## config.mk

```make
export PLATFORM = asap7
export DESIGN_NAME = sdes_core
export DESIGN_NICKNAME = d
export VERILOG_FILES = /design/src/rtl/sdes_pkg.sv /design/src/rtl/sdes_round.sv /design/src/rtl/sdes_core.sv
export SDC_FILE = /design/constraint.sdc
export NUM_CORES = 1
export LEC_CHECK = 0
export ABC_AREA = 1
export ABC_CLOCK_PERIOD_IN_PS = 626
export CORE_MARGIN = 3
export CORE_UTILIZATION = 55
export CORNER = WC
export CTS_BUF_LIST = BUFx8_ASAP7_75t_R
export DETAILED_ROUTE_END_ITERATION = 8
export DONT_BUFFER_PORTS = 1
export PLACE_DENSITY_LB_ADDON = 0.15
export SYNTH_ARGS = -nofsm -noshare
export SYNTH_HDL_FRONTEND = slang
export SYNTH_HIERARCHICAL = 1
export SYNTH_MINIMUM_KEEP_SIZE = 0
export SYNTH_SLANG_ARGS = --single-unit
```

## constraint.sdc

```tcl
# times in ps, capacitances in fF
create_clock -name clk -period 626 [get_ports clk]
set_input_delay 31.3 -clock clk [delete_from_list [all_inputs] [get_ports clk]]
set_output_delay 31.3 -clock clk [all_outputs]
set_load 1 [all_outputs]
```

## src/rtl/sdes_pkg.sv

```systemverilog
// Shared S-DES definitions: permutations, S-boxes and the FSM/mode encodings.
package sdes_pkg;

    typedef enum logic [1:0] {IDLE, ROUND, DONE} state_e;
    typedef enum logic {ENC = 1'b0, DEC = 1'b1} mode_e;

    // Entry index {row,col}, row = outer bits, col = inner bits
    localparam logic [31:0] S0_T = {
        2'd2, 2'd3, 2'd1, 2'd3, 2'd3, 2'd1, 2'd2, 2'd0,
        2'd0, 2'd1, 2'd2, 2'd3, 2'd2, 2'd3, 2'd0, 2'd1
    };
    localparam logic [31:0] S1_T = {
        2'd3, 2'd0, 2'd1, 2'd2, 2'd0, 2'd1, 2'd0, 2'd3,
        2'd3, 2'd1, 2'd0, 2'd2, 2'd3, 2'd2, 2'd1, 2'd0
    };

    function automatic logic [9:0] p10(input logic [9:0] k);
        return {k[7], k[5], k[8], k[3], k[6], k[0], k[9], k[1], k[2], k[4]};
    endfunction

    function automatic logic [7:0] p8(input logic [9:0] x);
        return {x[4], x[7], x[3], x[6], x[2], x[5], x[0], x[1]};
    endfunction

    function automatic logic [7:0] ip(input logic [7:0] d);
        return {d[6], d[2], d[5], d[7], d[4], d[0], d[3], d[1]};
    endfunction

    function automatic logic [7:0] iip(input logic [7:0] d);
        return {d[4], d[7], d[5], d[3], d[1], d[6], d[0], d[2]};
    endfunction

    function automatic logic [7:0] ep(input logic [3:0] r);
        return {r[0], r[3], r[2], r[1], r[2], r[1], r[0], r[3]};
    endfunction

    function automatic logic [3:0] p4(input logic [3:0] x);
        return {x[2], x[0], x[1], x[3]};
    endfunction

    function automatic logic [1:0] s0(input logic [3:0] x);
        logic [3:0] idx;
        idx = {x[3], x[0], x[2], x[1]};
        return S0_T[{idx, 1'b0} +: 2];
    endfunction

    function automatic logic [1:0] s1(input logic [3:0] x);
        logic [3:0] idx;
        idx = {x[3], x[0], x[2], x[1]};
        return S1_T[{idx, 1'b0} +: 2];
    endfunction

    function automatic logic [4:0] rotl5(input logic [4:0] x, input int n);
        logic [4:0] y;
        y = x;
        for (int s = 0; s < 4; s++)
            if (s < n) y = {y[3:0], y[4]};
        return y;
    endfunction

endpackage

```

## src/rtl/sdes_round.sv

```systemverilog
// One S-DES fk application on the permuted block, with swap unless last.
module sdes_round
    import sdes_pkg::*;
(
    input  logic [7:0] state,
    input  logic [7:0] subkey,
    input  logic       last,
    output logic [7:0] next
);

    logic [7:0] w_x;
    logic [3:0] w_f;
    logic [3:0] w_l;

    assign w_x  = ep(state[3:0]) ^ subkey;
    assign w_f  = p4({s0(w_x[7:4]), s1(w_x[3:0])});
    assign w_l  = state[7:4] ^ w_f;
    assign next = last ? {w_l, state[3:0]} : {state[3:0], w_l};

endmodule

```

## src/rtl/sdes_core.sv

```systemverilog
// Iterative S-DES core, one round per cycle, valid/ready on both sides.
// Define SDES_CORE_DECRYPT_EN to honour in_mode (reverse subkey order).
module sdes_core
    import sdes_pkg::*;
#(
    parameter int NUM_ROUNDS = 2
) (
    input  logic       clk,
    input  logic       rst_n,
    input  logic       in_valid,
    output logic       in_ready,
    input  logic       in_mode,
    input  logic [9:0] in_key,
    input  logic [7:0] in_data,
    output logic       out_valid,
    input  logic       out_ready,
    output logic [7:0] out_data,
    output logic       busy
);

    localparam int CW = $clog2(NUM_ROUNDS + 1);

    state_e        r_state;
    state_e        w_state_nxt;
    logic [CW-1:0] r_cnt;
    logic [CW-1:0] w_kidx;
    logic [7:0]    r_blk;
    logic [7:0]    r_out;
    logic          r_out_valid;
    logic [7:0]    r_subkey [NUM_ROUNDS];
    logic [7:0]    w_gen    [NUM_ROUNDS];
    logic [9:0]    w_p10;
    logic [7:0]    w_subkey;
    logic [7:0]    w_next;
    logic          w_last;
    logic          w_accept;

    assign in_ready  = rst_n && (r_state == IDLE);
    assign busy      = (r_state != IDLE);
    assign out_valid = r_out_valid;
    assign out_data  = r_out;
    assign w_accept  = in_valid && in_ready;
    assign w_last    = (r_cnt == CW'(NUM_ROUNDS - 1));
    assign w_p10     = p10(in_key);

    // Subkey i uses a cumulative rotation of 1 + 2*i positions
    always_comb begin
        for (int i = 0; i < NUM_ROUNDS; i++)
            w_gen[i] = p8({rotl5(w_p10[9:5], (1 + 2 * i) % 5),
                           rotl5(w_p10[4:0], (1 + 2 * i) % 5)});
    end

`ifdef SDES_CORE_DECRYPT_EN
    mode_e r_mode;

    always_ff @(posedge clk) begin
        if (!rst_n)
            r_mode <= ENC;
        else if (w_accept)
            r_mode <= mode_e'(in_mode);
    end

    assign w_kidx = (r_mode == DEC) ? CW'(NUM_ROUNDS - 1) - r_cnt : r_cnt;
`else
    logic w_unused_mode;
    assign w_unused_mode = in_mode;
    assign w_kidx        = r_cnt;
`endif

    always_comb begin
        w_subkey = '0;
        for (int i = 0; i < NUM_ROUNDS; i++)
            if (w_kidx == CW'(i)) w_subkey = r_subkey[i];
    end

    sdes_round u_round (
        .state  (r_blk),
        .subkey (w_subkey),
        .last   (w_last),
        .next   (w_next)
    );

    always_ff @(posedge clk) begin
        if (!rst_n)
            r_state <= IDLE;
        else
            r_state <= w_state_nxt;
    end

    always_comb begin
        w_state_nxt = r_state;
        unique case (r_state)
            IDLE:    if (w_accept) w_state_nxt = ROUND;
            ROUND:   if (w_last) w_state_nxt = DONE;
            DONE:    if (r_out_valid && out_ready) w_state_nxt = IDLE;
            default: w_state_nxt = IDLE;
        endcase
    end

    // DONE spends its first cycle registering IIP into the output stage
    always_ff @(posedge clk) begin
        if (!rst_n) begin
            r_cnt       <= '0;
            r_blk       <= '0;
            r_out       <= '0;
            r_out_valid <= 1'b0;
            for (int i = 0; i < NUM_ROUNDS; i++)
                r_subkey[i] <= '0;
        end else begin
            unique case (r_state)
                IDLE: begin
                    if (w_accept) begin
                        r_blk <= ip(in_data);
                        r_cnt <= '0;
                        for (int i = 0; i < NUM_ROUNDS; i++)
                            r_subkey[i] <= w_gen[i];
                    end
                end
                ROUND: begin
                    r_blk <= w_next;
                    r_cnt <= r_cnt + CW'(1);
                end
                DONE: begin
                    if (!r_out_valid) begin
                        r_out_valid <= 1'b1;
                        r_out       <= iip(r_blk);
                    end else if (out_ready) begin
                        r_out_valid <= 1'b0;
                    end
                end
                default: r_out_valid <= 1'b0;
            endcase
        end
    end

endmodule

```

## asap7_excerpts/config.mk

```make
# From asap7/config.mk (excerpt)
# The design's config.mk overrides what is set with ?=.
export DONT_USE_CELLS          = *x1p*_ASAP7* *xp*_ASAP7*
export DONT_USE_CELLS          += SDF* ICG*
export IO_PLACER_H             ?= M4
export IO_PLACER_V             ?= M5
export MIN_ROUTING_LAYER       ?= M2
export MIN_CLK_ROUTING_LAYER   ?= M4
export MAX_ROUTING_LAYER       ?= M7
```

## asap7_excerpts/tech.lef

```lef
# From asap7/lef/asap7_tech_1x_201209.lef (excerpt)
LAYER M2
  TYPE ROUTING ;
  DIRECTION HORIZONTAL ;
  WIDTH 0.018 ;
  PITCH 0.045 0.036 ;
END M2
LAYER M3
  TYPE ROUTING ;
  DIRECTION VERTICAL ;
  PITCH 0.036 ;
  WIDTH 0.018 ;
END M3
LAYER M4
  TYPE ROUTING ;
  DIRECTION HORIZONTAL ;
  PITCH 0.048 ;
  WIDTH 0.024 ;
END M4
LAYER M5
  TYPE ROUTING ;
  DIRECTION VERTICAL ;
  PITCH 0.048 ;
  WIDTH 0.024 ;
END M5
LAYER M6
  TYPE ROUTING ;
  DIRECTION HORIZONTAL ;
  PITCH 0.064 ;
  WIDTH 0.032 ;
END M6
LAYER M7
  TYPE ROUTING ;
  DIRECTION VERTICAL ;
  PITCH 0.064 ;
  WIDTH 0.032 ;
  TYPE ROUTING ;
  DIRECTION VERTICAL ;
END M7
# From asap7/lef/asap7sc7p5t_28_R_1x_220121a.lef (excerpt)
SITE asap7sc7p5t
  CLASS CORE ;
  SIZE 0.054 BY 0.270 ;
END asap7sc7p5t
```

## asap7_excerpts/setRC.tcl

```tcl
# From asap7/setRC.tcl (excerpt)
# kohm/um and fF/um, for estimates until the routed wires are extracted.
set_layer_rc -layer M2 -resistance 4.62311E-02 -capacitance 1.84542E-01
set_layer_rc -layer M3 -resistance 3.63251E-02 -capacitance 1.53955E-01
set_layer_rc -layer M4 -resistance 2.03083E-02 -capacitance 1.89434E-01
set_layer_rc -layer M5 -resistance 1.93005E-02 -capacitance 1.71593E-01
set_layer_rc -layer M6 -resistance 1.18619E-02 -capacitance 1.76146E-01
set_layer_rc -layer M7 -resistance 1.25311E-02 -capacitance 1.47030E-01
set_wire_rc -signal -resistance 3.23151E-02 -capacitance 1.73323E-01
set_wire_rc -clock -resistance 5.13971E-02 -capacitance 1.44549E-01
```

## asap7_excerpts/cells.lib

```liberty
/* Excerpt of the cell library that the flow read, with its values unchanged. It holds, for a
   selection of cell families, the type with the most total area after synthesis of run 1. It also
   covers part of the worst setup path after layout of run 1. Delay tables are given for some arcs
   of that path. The other tables are samples, cut to their first index points. All files have the
   units and conditions of the first. Everything else is left out. */
/* asap7/lib/NLDM/asap7sc7p5t_AO_RVT_SS_nldm_211120.lib.gz */
library (asap7sc7p5t_AO_RVT_SS_nldm_211120) {
  delay_model : table_lookup;
  capacitive_load_unit (1,ff);
  leakage_power_unit : "1pW";
  time_unit : "1ps";
  voltage_unit : "1V";
  input_threshold_pct_fall : 50;
  input_threshold_pct_rise : 50;
  nom_temperature : 100;
  nom_voltage : 0.63;
  output_threshold_pct_fall : 50;
  output_threshold_pct_rise : 50;
  slew_lower_threshold_pct_fall : 10;
  slew_lower_threshold_pct_rise : 10;
  slew_upper_threshold_pct_fall : 90;
  slew_upper_threshold_pct_rise : 90;
  operating_conditions (PVT_0P63V_100C) {
    process : 1;
    temperature : 100;
    voltage : 0.63;
  }
  cell (AOI21x1_ASAP7_75t_R) {
    area : 0.11664;
    leakage_power () {
      value : 1808.77;
    }
    pin (Y) {
      direction : output;
      function : "(!A1 * !B) + (!A2 * !B)";
    }
    pin (A1) {
      direction : input;
      capacitance : 1.02945;
    }
    pin (A2) {
      direction : input;
      capacitance : 0.885352;
    }
    pin (B) {
      direction : input;
      capacitance : 1.06635;
    }
  }
}
/* asap7/lib/NLDM/asap7sc7p5t_OA_RVT_SS_nldm_211120.lib.gz */
library (asap7sc7p5t_OA_RVT_SS_nldm_211120) {
  lu_table_template (delay_template_7x7_x1) {
    variable_1 : input_net_transition;
    variable_2 : total_output_net_capacitance;
  }
  power_lut_template (power_template_7x7_x1) {
    variable_1 : input_transition_time;
    variable_2 : total_output_net_capacitance;
  }
  cell (OAI21x1_ASAP7_75t_R) {
    area : 0.11664;
    leakage_power () {
      value : 1909.21;
    }
    pin (Y) {
      direction : output;
      function : "(!A1 * !A2) + (!B)";
      timing () {
        related_pin : "A1";
        timing_sense : negative_unate;
        timing_type : combinational;
        cell_rise (delay_template_7x7_x1) {
          index_1 ("5, 10, 20, 40, 80, 160, 320");
          index_2 ("0.72, 1.44, 2.88, 5.76, 11.52, 23.04, 46.08");
          values ( \
            "15.1121, 19.7883, 28.9971, 47.2945, 83.7666, 156.639, 302.286", \
            "16.5229, 21.1769, 30.4519, 48.7132, 85.1922, 158.079, 303.734", \
            "19.5484, 24.2141, 33.5061, 51.8059, 88.3018, 161.168, 306.681", \
            "24.8917, 30.4295, 39.6214, 58.0573, 94.6198, 167.424, 312.977", \
            "31.8561, 39.0261, 51.4414, 71.398, 107.616, 180.421, 324.972", \
            "40.9658, 50.5657, 66.8712, 93.0214, 134.208, 206.731, 351.596", \
            "53.2179, 65.57, 86.8311, 121.583, 175.307, 259.489, 403.246" \
          );
        }
      }
      internal_power () {
        related_pin : "B";
        when : "(!A1 * A2)";
        rise_power (power_template_7x7_x1) {
          index_1 ("5, 10");
          index_2 ("0.72, 1.44");
          values ( \
            "0.260313, 0.26357", \
            "0.255686, 0.258936" \
          );
        }
      }
    }
    pin (A1) {
      direction : input;
      capacitance : 1.02824;
    }
    pin (A2) {
      direction : input;
      capacitance : 0.874367;
    }
    pin (B) {
      direction : input;
      capacitance : 1.16756;
    }
  }
}
/* asap7/lib/NLDM/asap7sc7p5t_SEQ_RVT_SS_nldm_220123.lib */
library (asap7sc7p5t_SEQ_RVT_SS_nldm_220123) {
  power_lut_template (passive_power_template_7x1) {
    variable_1 : input_transition_time;
  }
  cell (DFFHQNx1_ASAP7_75t_R) {
    area : 0.2916;
    leakage_power () {
      value : 3148.24;
    }
    pin (QN) {
      direction : output;
      function : "IQN";
    }
    pin (CLK) {
      direction : input;
      capacitance : 0.446638;
      internal_power () {
        when : "(!D * !QN)";
        fall_power (passive_power_template_7x1) {
          index_1 ("5, 10");
          values ( \
            "0.451302, 0.449199" \
          );
        }
      }
    }
    pin (D) {
      direction : input;
      capacitance : 0.524726;
    }
    ff (IQN,IQNN) {
      clocked_on : "CLK";
      next_state : "!D";
    }
  }
}
/* asap7/lib/NLDM/asap7sc7p5t_SIMPLE_RVT_SS_nldm_211120.lib.gz */
library (asap7sc7p5t_SIMPLE_RVT_SS_nldm_211120) {
  lu_table_template (delay_template_7x7_x1) {
    variable_1 : input_net_transition;
    variable_2 : total_output_net_capacitance;
  }
  cell (NAND2x1_ASAP7_75t_R) {
    area : 0.08748;
    leakage_power () {
      value : 1019.9;
    }
    pin (Y) {
      direction : output;
      function : "(!A) + (!B)";
      timing () {
        related_pin : "A";
        timing_sense : negative_unate;
        timing_type : combinational;
        cell_fall (delay_template_7x7_x1) {
          index_1 ("5, 10, 20, 40, 80, 160, 320");
          index_2 ("0.72, 1.44, 2.88, 5.76, 11.52, 23.04, 46.08");
          values ( \
            "10.402, 13.6025, 19.934, 32.554, 57.7606, 108.158, 208.919", \
            "12.0322, 15.2586, 21.6163, 34.2424, 59.4611, 109.865, 210.637", \
            "14.6827, 18.1063, 24.5065, 37.1576, 62.3612, 112.783, 213.525", \
            "18.3263, 22.4295, 29.7093, 42.6, 67.7948, 118.3, 218.948", \
            "23.3257, 28.7459, 37.6811, 52.6073, 78.271, 128.941, 229.611", \
            "28.8695, 36.6375, 48.7152, 67.6634, 98.083, 150.588, 250.867", \
            "33.6787, 45.0014, 62.3365, 88.6727, 127.749, 188.975, 294.827" \
          );
        }
      }
    }
    pin (A) {
      direction : input;
      capacitance : 0.924899;
    }
    pin (B) {
      direction : input;
      capacitance : 0.924444;
    }
  }
}
```

=== Cells and area after synthesis of run 1, for the excerpt's cell types ===
{| class="wikitable"
|+ Cells by type
! cell !! count !! total area (um2)
|-
| DFFHQNx1 || 31 || 9.040
|-
| OAI21x1 || 46 || 5.365
|-
| AOI21x1 || 39 || 4.549
|-
| NAND2x1 || 35 || 3.062
|-
| other types (23) || 132 || 12.014
|-
| all cells || 283 || 34.030
|}

=== Worst setup path after layout of run 1, arc by arc ===
With extracted wires. A load is pins plus wire; the timer also models wire resistance, so a delay can differ from the table's value at that load.

* Kind: register to register
* Launch clock arrival: 65.5 ps

{| class="wikitable"
|+ Arc by arc
! cell !! timing arc !! edges !! wire delay to the input (ps) !! input transition (ps) !! fanout !! load capacitance (fF) !! cell delay (ps)
|-
| DFFHQNx1 || CLK->QN || rise->fall || 0.0 || 20.8 || 3 || 2.21 || 89.9
|-
| INVx1 || A->Y || fall->rise || 0.1 || 48.8 || 2 || 2.24 || 34.9
|-
| NOR2x1 || B->Y || rise->fall || 0.1 || 44.3 || 9 || 4.59 || 43.4
|-
| AO22x1 || B1->Y || fall->fall || 1.0 || 65.9 || 2 || 1.78 || 61.9
|-
| XOR2x2 || B->Y || fall->rise || 0.1 || 29.1 || 6 || 7.21 || 77.0
|-
| NOR2x2 || A->Y || rise->fall || 0.9 || 62.8 || 2 || 2.07 || 31.0
|-
| INVx2 || A->Y || fall->rise || 0.1 || 29.4 || 1 || 0.94 || 14.6
|-
| AOI21x1 || A2->Y || rise->fall || 0.1 || 15.4 || 1 || 0.93 || 14.5
|-
| OAI21x1 || A2->Y || fall->rise || 0.1 || 25.3 || 1 || 1.01 || 21.9
|-
| NAND2x1 || A->Y || rise->fall || 0.1 || 28.6 || 2 || 2.59 || 25.1
|-
| AOI21x1 || A2->Y || fall->rise || 0.6 || 34.1 || 1 || 0.67 || 21.2
|-
| INVx1 || A->Y || rise->fall || 0.1 || 34.4 || 1 || 1.06 || 19.1
|-
| OAI21x1 || A1->Y || fall->rise || 0.1 || 19.5 || 1 || 1.12 || 22.0
|-
| NAND2x1 || A->Y || rise->fall || 0.1 || 41.6 || 1 || 1.03 || 20.3
|-
| AOI21x1 || A2->Y || fall->rise || 0.1 || 42.0 || 1 || 0.60 || 22.1
|}

* Arrival time: 587.8 ps
* Data required time: 667.3 ps
* Setup slack: 79.4 ps

==> results of run 1 <==
[critical path, delay by kind of cell, from the launching register on]
family / cells / cell delay (ps)
AOI/OAI and AO/OA: 6 / 164
and+or+nand+nor: 4 / 120
DFF: 1 / 90
buffers and inverters: 3 / 68
xor gates and xnor gates: 1 / 77
[cell families (layout without fill, tap and decap cells)]
| family | Yosys count | after routing | synth area share |
|---|---|---|---|
| XOR/XNOR | 16 | 16 | 0.0754 |
| AO/OA/AOI/OAI | 104 | 104 | 0.354 |
| flip-flops | 31 | 31 | 0.266 |
| AND/OR/NAND/NOR | 61 | 61 | 0.178 |
| buffers and inverters | 71 | 101 | 0.127 |
[synth_stat cells, types with 3 or more instances]
cell type,n,area share
INVx2,4,0.0069
OAI21x1,46,0.16
OA21x2,9,0.027
AO22x1,8,0.031
BUFx3,4,0.010
NAND2x1,35,0.090
BUFx6f,3,0.013
DFFHQNx1,31,0.27
AOI21x1,39,0.13
NOR2x1,14,0.036
INVx1,53,0.068
NAND2x2,3,0.013
XOR2x2,9,0.042
XNOR2x2,7,0.033
[final cells by class]
cell class | count | area, sq um
Clock buffer | 7 | 1.22
Clock inverter | 1 | 0.0875
Fill cell | 328 | 21.3
Inverter | 59 | 2.76
Multi-Input combinational cell | 181 | 20.7
Sequential cell | 31 | 9.04
Tap cell | 56 | 1.63
Timing Repair Buffer | 34 | 2.48
[state kept, by name (all words and copies together), names as in the netlist]
register and count:
out_valid 1, out_data 8, r_cnt 2, r_blk 8
r_state 2, r_subkey 10
[through the flow]
step                cell area [sq um]   util  cells  power, uW  setup slack, ps
global placement                 34.2  0.579    329        121             87.0
global route                     37.9  0.640    369        177             56.8
CTS                              37.9  0.640    369        171             78.7
floorplan                        34.0      -    283        119              116
detailed placement               34.2  0.579    329        121             81.3
finish                           37.9  0.640    369        170             79.4
[worst paths after layout]
check                    end            start  cells past startpoint  slack [ps]
max                 r_blk[1]         r_cnt[1]                     14          79
min                out_valid        out_ready                      3          12
max reg2reg         r_blk[1]         r_cnt[1]                     14          79
min reg2reg  r_subkey[0][12]  r_subkey[0][12]                      3          99
[routing by layer]
layer	vias up	track usage	share of wire
M4	31	0.0230	0.087
M3	55	0.0736	0.46
M7	-	0	0
M5	2	0.0186	0.065
M1	951	-	-
M6	0	0	0
M2	1157	0.0763	0.38
[power groups by stage]
stage	combinational, uW	clock, uW	sequential, uW
6_report	67.4	47.7	55.2
5_1_grt	71.1	50.1	55.4
4_1_cts	67.5	48.5	55.2
3_5_place_dp	64.4	0	56.7
3_3_place_gp	64.1	0	56.7
2_1_floorplan	62.5	0	56.1
==> metrics.yaml, run 1 <==
grt_pass1_wl_um: 991
path_max_fanout: 9
core_sq_um: 59.2
layout_common_cells: "INVx1, OAI21x1, AOI21x1, NAND2x1, BUFx2"
cts_hold_buf: 32
clk_latency_ps: 67
synthCells: 283
area_delta_synth_final_pct: 11.4
ios: 34
start_kind: "register"
first_pass_iters: 4
rows: 28
crit_path_end_kind: "register"
power_leakage_uw: 0.416
final_nets: 335
comb_power_share: 0.396
layout_min_cycle_time_ps: 547
drive_gt1_frac: 0.262
net-switching-power_uw: 60.9
required_ps: 667
gp_congestion: 0.544
slowest_delay_ps: 90
hold_class: "input port to register"
finalHoldViolCount: 0
status: "finished, final reports clean"
clock_sinks: 31
vias_per_cell: 5.95
clockBufferDepth: 2
vias: 2196
slew_violations: 0
synthesis.nets: 306
syn_area_sq_um: 34.0
overflow: 0
ir_drop_mv: 1.45
crit_slowest_cell: "DFFHQNx1"
track_usage: 0.0390
tightest_slew_ps: 190
die_w_um: 13.9
relSlewSlack: 0.406
switching_share: 0.358
post_cts_resize_count: 0
io_buffers: 0
maxCapViolations: 0
hold_slack_ps: 12.4
wl_m4_um: 52
numCtsBuffers: 5
post_cts.repair.setup_buffers: 0
drtAntennaViolNets: 0
routedLengthm2_um: 229
finalSetupTns_ps: 0
routed_wl_um: 597
finalCritPeriodShare: 0.873
ys_types: 27
hpwl_um: 462
wl_m3_um: 275
dieArea_sq_um: 192
die_height_um: 13.9
cts_tree: "built"
seq_area_frac_synth: 0.266
synthFlopType: "DFFHQNx1"
num_antenna_cells: 0
avgSynthCellArea_sq_um: 0.120
internal_power_uw: 109
p_seq_frac: 0.324
crit_type: "register to register"
h-tree-depth: 2
clk_pin_slew_ps: 22
grt_max_degree: 21
drt_iter0_drc: 41
layout_commonest_cell: "INVx1"
finalClockSkew_ps: 2.86
power_density_nw_per_um2: 4490
grt_pass1_vias: 2167
root_buffer: "BUFx8"
drcViolationCount: 0
cp_data_arrival_time_ps: 588
setup_violations: 0
max_freq_mhz: 1830
pwr-share-clk: 0.280
wire_per_inst_um: 1.62
initial_core_util: 0.575
crit_chain: "INVx1 > NOR2x1 > AO22x1 > XOR2x2 > NOR2x2 > INVx2 > AOI21x1 > OAI21x1 > NAND2x1 > AOI21x1 > INVx1 > OAI21x1 > NAND2x1 > AOI21x1"
rsz0062_at_grt: "no"
ys_ff_latch: 31
synthArstFlopShare: 0
ys_warn_count: 33
crit_top_cell: "AOI21x1"
No activity file was read; power rests on OpenSTA's default activity.
==> run 2: changes to the inputs <==
--- a/config.mk
+++ b/config.mk
@@ -8,7 +8,7 @@
 export ABC_AREA = 1
 export ABC_CLOCK_PERIOD_IN_PS = 626
 export CORE_MARGIN = 3
-export CORE_UTILIZATION = 55
+export CORE_UTILIZATION = 50
 export CORNER = WC
 export CTS_BUF_LIST = BUFx8_ASAP7_75t_R
 export DETAILED_ROUTE_END_ITERATION = 8
==> metrics.yaml, run 2 (same netlist as run 1, synthesis figures left out) <==
drive_gt1_frac: 0.262  # unchanged
overflow: 0  # unchanged
vias_per_cell: 6.02  # was 5.95
layout_commonest_cell: "INVx1"  # unchanged
layout_min_cycle_time_ps: 540  # was 547 ps
crit_type: "register to register"  # unchanged
rows: 29  # was 28
placed_cell_area_sq_um: 34.3  # was 34.2 sq um
grt_pass1_wl_um: 1010  # was 991 um
placed_cells: 331  # was 329
drt_iter0_drc: 49  # was 41
die_height_um: 14.2  # was 13.9 um
finalCritPeriodShare: 0.863  # was 0.873
finalClockSkew_ps: 2.98  # was 2.86 ps
post_cts_resize_count: 0  # unchanged
h-tree-depth: 2  # unchanged
multiInputGateArea_sq_um: 20.7  # unchanged
ff_latch_area_sq_um: 9.04  # unchanged
num_antenna_cells: 0  # unchanged
clk_pin_slew_ps: 22  # about the same
drtAntennaViolNets: 0  # unchanged
initial_core_util: 0.529  # was 0.575
routed_wl_um: 610  # was 597 um
hpwl_um: 474  # was 462 um
required_ps: 668  # was 667 ps
layout_common_cells: "INVx1, OAI21x1, AOI21x1, NAND2x1, BUFx2"  # unchanged
cts_tree: "built"  # unchanged
crit_slowest_cell: "DFFHQNx1"  # unchanged
rsz0062_at_grt: "no"  # unchanged
ir_drop_mv: 1.35  # was 1.45 mV
power_leakage_uw: 0.416  # unchanged
setup_violations: 0  # unchanged
grt_max_degree: 21  # unchanged
numCtsBuffers: 5  # unchanged
relSlewSlack: 0.412  # was 0.406
dieArea_sq_um: 203  # was 192 sq um
die_w_um: 14.2  # was 13.9 um
clock_sinks: 31  # unchanged
vias: 2234  # was 2,196
core_sq_um: 64.3  # was 59.2 sq um
area_delta_synth_final_pct: 11.5  # was 11.4%
ios: 34  # unchanged
crit_path_end_kind: "register"  # unchanged
top_register: "r_subkey"  # unchanged
largest_reg_flops: 10  # unchanged
tightest_slew_ps: 188  # was 190 ps
hold_slack_ps: 13.2  # was 12.4 ps
crit_top_cell: "AOI21x1"  # unchanged
stdcell_count: 371  # was 369
finalSetupTns_ps: 0  # unchanged
slew_violations: 0  # unchanged
wire_per_inst_um: 1.64  # was 1.62 um
status: "finished, final reports clean"  # unchanged
max_freq_mhz: 1850  # was 1830 MHz
drcViolationCount: 0  # unchanged
start_kind: "register"  # unchanged
fill_cells: 347  # was 328
first_pass_iters: 3  # was 4
maxCapViolations: 0  # unchanged
finalHoldViolCount: 0  # unchanged
crit_chain: "INVx1 > NOR2x1 > AO22x1 > XOR2x2 > NOR2x2 > INVx2 > AOI21x1 > OAI21x1 > NAND2x1 > AOI21x1 > INVx1 > OAI21x1 > NAND2x1 > AOI21x1"  # unchanged
final_nets: 335  # unchanged
hold_class: "input port to register"  # unchanged
io_buffers: 0  # unchanged
root_buffer: "BUFx8"  # unchanged
path_max_fanout: 9  # unchanged
slowest_delay_ps: 89  # was 90 ps
power_density_nw_per_um2: 4490  # about the same
grt_pass1_vias: 2153  # was 2,167
clk_latency_ps: 67  # about the same
fin_area_sq_um: 38.0  # was 37.9 sq um
gp_congestion: 0.541  # was 0.544
cp_data_arrival_time_ps: 583  # was 588 ps
clockBufferDepth: 2  # unchanged
track_usage: 0.0386  # was 0.0390
run 2: cell counts in the layout (fill, tap and decap cells not counted):
No cell type changed its count.
run 2: final cells by class:
| type | instances | area share |
|---|---|---|
| multi-input combinational | 181 | 0.545 |
| tap | 58 | 0.0446 |
| inverter | 59 | 0.0726 |
| clock inverter | 1 | 0.00231 |
| timing repair buffer | 34 | 0.0653 |
| sequential | 31 | 0.238 |
| clock buffer | 7 | 0.0323 |
run 2: metal layers:
| metal | share of wire | GRT usage | up-vias | wire, um |
|---|---|---|---|---|
| M1 | - | - | 951 | - |
| M2 | 0.38 | 0.0786 | 1195 | 229 |
| M3 | 0.46 | 0.0717 | 67 | 282 |
| M4 | 0.11 | 0.0253 | 21 | 67 |
| M5 | 0.051 | 0.0133 | 0 | 31 |
| M6 | 0 | 0 | 0 | 0 |
| M7 | 0 | 0 | - | 0 |
run 2: path summary, 6_finish.rpt:
check | startpoint | to | slack [ps] | cells after the start
setup reg to reg | r_cnt[1] | r_blk[1] | 86 | 14
hold / removal | out_ready | out_valid | 13 | 3
setup / recovery | r_cnt[1] | r_blk[1] | 86 | 14
hold reg to reg | r_subkey[0][10] | r_subkey[0][10] | 99 | 3
run 2: timing repair:
| action | 4_1_cts | 5_1_grt |
|---|---|---|
| endpoints found under the hold margin | 20 | 0 |
| setup buffers | 0 | 0 |
| setup endpoints to repair | 0 | 0 |
| hold buffers | 32 | 0 |
run 2: worst max-delay path, delay by kind of cell, from the launching register on:
kind,cells,cell delay [ps]
flops,1,89
xor+xnor,1,77
simple gates,4,117
buf+inv,3,68
compound gates,6,164
run 2: report_power, final:
part	internal [uW]	leakage (uW)	switching, uW
Clock	30.2	0.0245	17.9
Combinational	26.2	0.309	40.8
Sequential	52.5	0.0824	2.53
run 2: through the flow:
stage	power (uW)	util	setup WS [ps]
3_3_place_gp	121	0.534	87.6
5_1_grt	177	0.591	54.6
2_1_floorplan	119	-	116
3_5_place_dp	121	0.534	84.4
4_1_cts	172	0.591	82.7
6_report	171	0.591	85.6
==> run 3: changes to the inputs <==
--- a/config.mk
+++ b/config.mk
@@ -7,13 +7,17 @@
 export LEC_CHECK = 0
 export ABC_AREA = 1
 export ABC_CLOCK_PERIOD_IN_PS = 626
+export CELL_PAD_IN_SITES_DETAIL_PLACEMENT = 1
+export CELL_PAD_IN_SITES_GLOBAL_PLACEMENT = 1
 export CORE_MARGIN = 3
 export CORE_UTILIZATION = 50
 export CORNER = WC
 export CTS_BUF_LIST = BUFx8_ASAP7_75t_R
 export DETAILED_ROUTE_END_ITERATION = 8
 export DONT_BUFFER_PORTS = 1
+export GPL_TIMING_DRIVEN = 0
 export PLACE_DENSITY_LB_ADDON = 0.15
+export REMOVE_ABC_BUFFERS = 1
 export SYNTH_ARGS = -nofsm -noshare
 export SYNTH_HDL_FRONTEND = slang
 export SYNTH_HIERARCHICAL = 1
==> metrics.yaml, run 3 (same netlist as run 1, synthesis figures left out) <==
multiInputGateArea_sq_um: 20.7  # about the same
min_path_cells: 3  # unchanged
gp_congestion: 0.531  # was 0.541
layout_commonest_cell: "INVx1"  # unchanged
grt_pass1_vias: 2328  # was 2,153
finalCritPeriodShare: 0.927  # was 0.863
overflow: 0  # unchanged
grt_pass1_wl_um: 1120  # was 1010 um
clock_sinks: 31  # unchanged
crit_slowest_cell: "DFFHQNx1"  # unchanged
vias: 2263  # was 2,234
tightest_slew_ps: 290  # was 188 ps
reg2reg_slack_ps: 45  # was 86 ps
drt_iter0_drc: 17  # was 49
slew_violations: 0  # unchanged
largest_reg_flops: 10  # unchanged
power_density_nw_per_um2: 4400  # was 4490 nW/um^2
h-tree-depth: 2  # unchanged
crit_top_cell: "AOI21x1"  # unchanged
r2r_start: "r_cnt[1]"  # unchanged
power_leakage_uw: 0.416  # about the same
finalHoldViolCount: 0  # unchanged
slowest_delay_ps: 90  # was 89 ps
core_sq_um: 64.3  # unchanged
wire_per_inst_um: 1.80  # was 1.64 um
post_cts.repair.setup_buffers: 0  # unchanged
min_to: "out_valid"  # unchanged
drcViolationCount: 0  # unchanged
ios: 34  # unchanged
layout_common_cells: "INVx1, OAI21x1, AOI21x1, NAND2x1"  # was INVx1, OAI21x1, AOI21x1, NAND2x1, BUFx2
hold_class: "input port to register"  # unchanged
ir_drop_mv: 1.05  # was 1.35 mV
top_register: "r_subkey"  # unchanged
drtAntennaViolNets: 0  # unchanged
numCtsBuffers: 5  # unchanged
finalSetupTns_ps: 0  # unchanged
relSlewSlack: 0.0934  # was 0.412
clk_latency_ps: 67  # about the same
num_antenna_cells: 0  # unchanged
io_buffers: 0  # unchanged
setup_violations: 0  # unchanged
routed_wl_um: 664  # was 610 um
utilization: 0.590  # was 0.591
initial_core_util: 0.529  # unchanged
root_buffer: "BUFx8"  # unchanged
dieArea_sq_um: 203  # unchanged
start_kind: "register"  # unchanged
startpoint: "r_cnt[1]"  # unchanged
rows: 29  # unchanged
cp_data_arrival_time_ps: 625  # was 583 ps
die_height_um: 14.2  # unchanged
finalClockSkew_ps: 3.16  # was 2.98 ps
clk_pin_slew_ps: 21  # was 22 ps
required_ps: 670  # was 668 ps
crit_chain: "INVx1 > NOR2x2 > AO22x1 > XOR2x2 > NOR2x2 > INVx2 > AOI21x1 > OAI21x1 > NAND2x1 > AOI21x1 > INVx1 > OAI21x1 > NAND2x1 > AOI21x1"  # was INVx1 > NOR2x1 > AO22x1 > XOR2x2 > NOR2x2 > INVx2 > AOI21x1 > OAI21x1 > NAND2x1 > AOI21x1 > INVx1 > OAI21x1 > NAND2x1 > AOI21x1
clockBufferDepth: 2  # unchanged
maxCapViolations: 0  # unchanged
crit_path_end_kind: "register"  # unchanged
first_pass_iters: 2  # was 3
r2r_cells: 14  # unchanged
path_max_fanout: 18  # was 9
power_uw: 167  # was 171 uW
vias_per_cell: 6.13  # was 6.02
track_usage: 0.0427  # was 0.0386
cts_tree: "built"  # unchanged
grt_max_degree: 19  # was 21
ff_latch_area_sq_um: 9.04  # unchanged
rsz0062_at_grt: "no"  # unchanged
area_delta_synth_final_pct: 11.4  # was 11.5%
crit_type: "register to register"  # unchanged
r2r_end: "r_blk[1]"  # unchanged
drive_gt1_frac: 0.260  # was 0.262
hp-start: "out_ready"  # unchanged
fill_cells: 504  # was 347
final_nets: 333  # was 335
layout_min_cycle_time_ps: 581  # was 540 ps
status: "finished, final reports clean"  # unchanged
die_w_um: 14.2  # unchanged
hpwl_um: 511  # was 474 um
max_freq_mhz: 1720  # was 1850 MHz
run 3: how the worst max path moves through the flow:
| stage | slack (ps) | end |
|---|---|---|
| 2_1_floorplan | 55 | r_blk[5] |
| 3_3_place_gp | 12 | r_blk[5] |
| 3_5_place_dp | 4 | r_blk[1] |
| 4_1_cts | 4 | r_blk[1] |
| 5_1_grt | 16 | r_blk[1] |
| 6_report | 45 | r_blk[1] |
run 3: repair_timing:
action / CTS / global route
hold endpoints to repair: 22 / 0
endpoints found under the setup margin: 0 / 8
hold buffers: 31 / 0
gates resized for setup: 0 / 1
run 3: layout make-up:
class	instances	share of cell area
Multi-Input combinational cell	181	0.547
Sequential cell	31	0.238
Inverter	59	0.0727
Timing Repair Buffer	32	0.0665
Tap cell	58	0.0446
Clock buffer	6	0.0277
Clock inverter	2	0.00346
run 3: critical path: cells and delay by family (launching register included):
kind            cells  cell delay [ps]
compound gates      6              170
buf+inv             3               78
xor+xnor            1               78
flops               1               90
simple gates        4              138
run 3: through the flow:
stage | hold slack, ps | setup slack (ps) | cells | cell area [sq um]
3_3_place_gp | 38.7 | 11.6 | 329 | 34.1
3_5_place_dp | 39.2 | 4.07 | 330 | 34.4
2_1_floorplan | 38.1 | 55.2 | 271 | 32.5
5_1_grt | 14.0 | 15.8 | 369 | 37.9
4_1_cts | 12.0 | 3.60 | 369 | 37.9
6_report | 14.8 | 45.5 | 369 | 37.9
run 3: routing by layer:
layer	wire length, um	GRT usage	part of all wire	vias up
M1	-	-	-	947
M2	255	0.0844	0.38	1222
M3	315	0.0861	0.47	75
M4	66	0.0235	0.099	19
M5	27	0.0133	0.041	0
M6	0	0	0	0
M7	0	0	0	-
run 3: power by group:
group / internal (uW) / switching [uW] / leakage [uW]
combinational: 26.3 / 40.6 / 0.312
clock: 26.2 / 17.5 / 0.0216
sequential: 52.6 / 3.24 / 0.0824
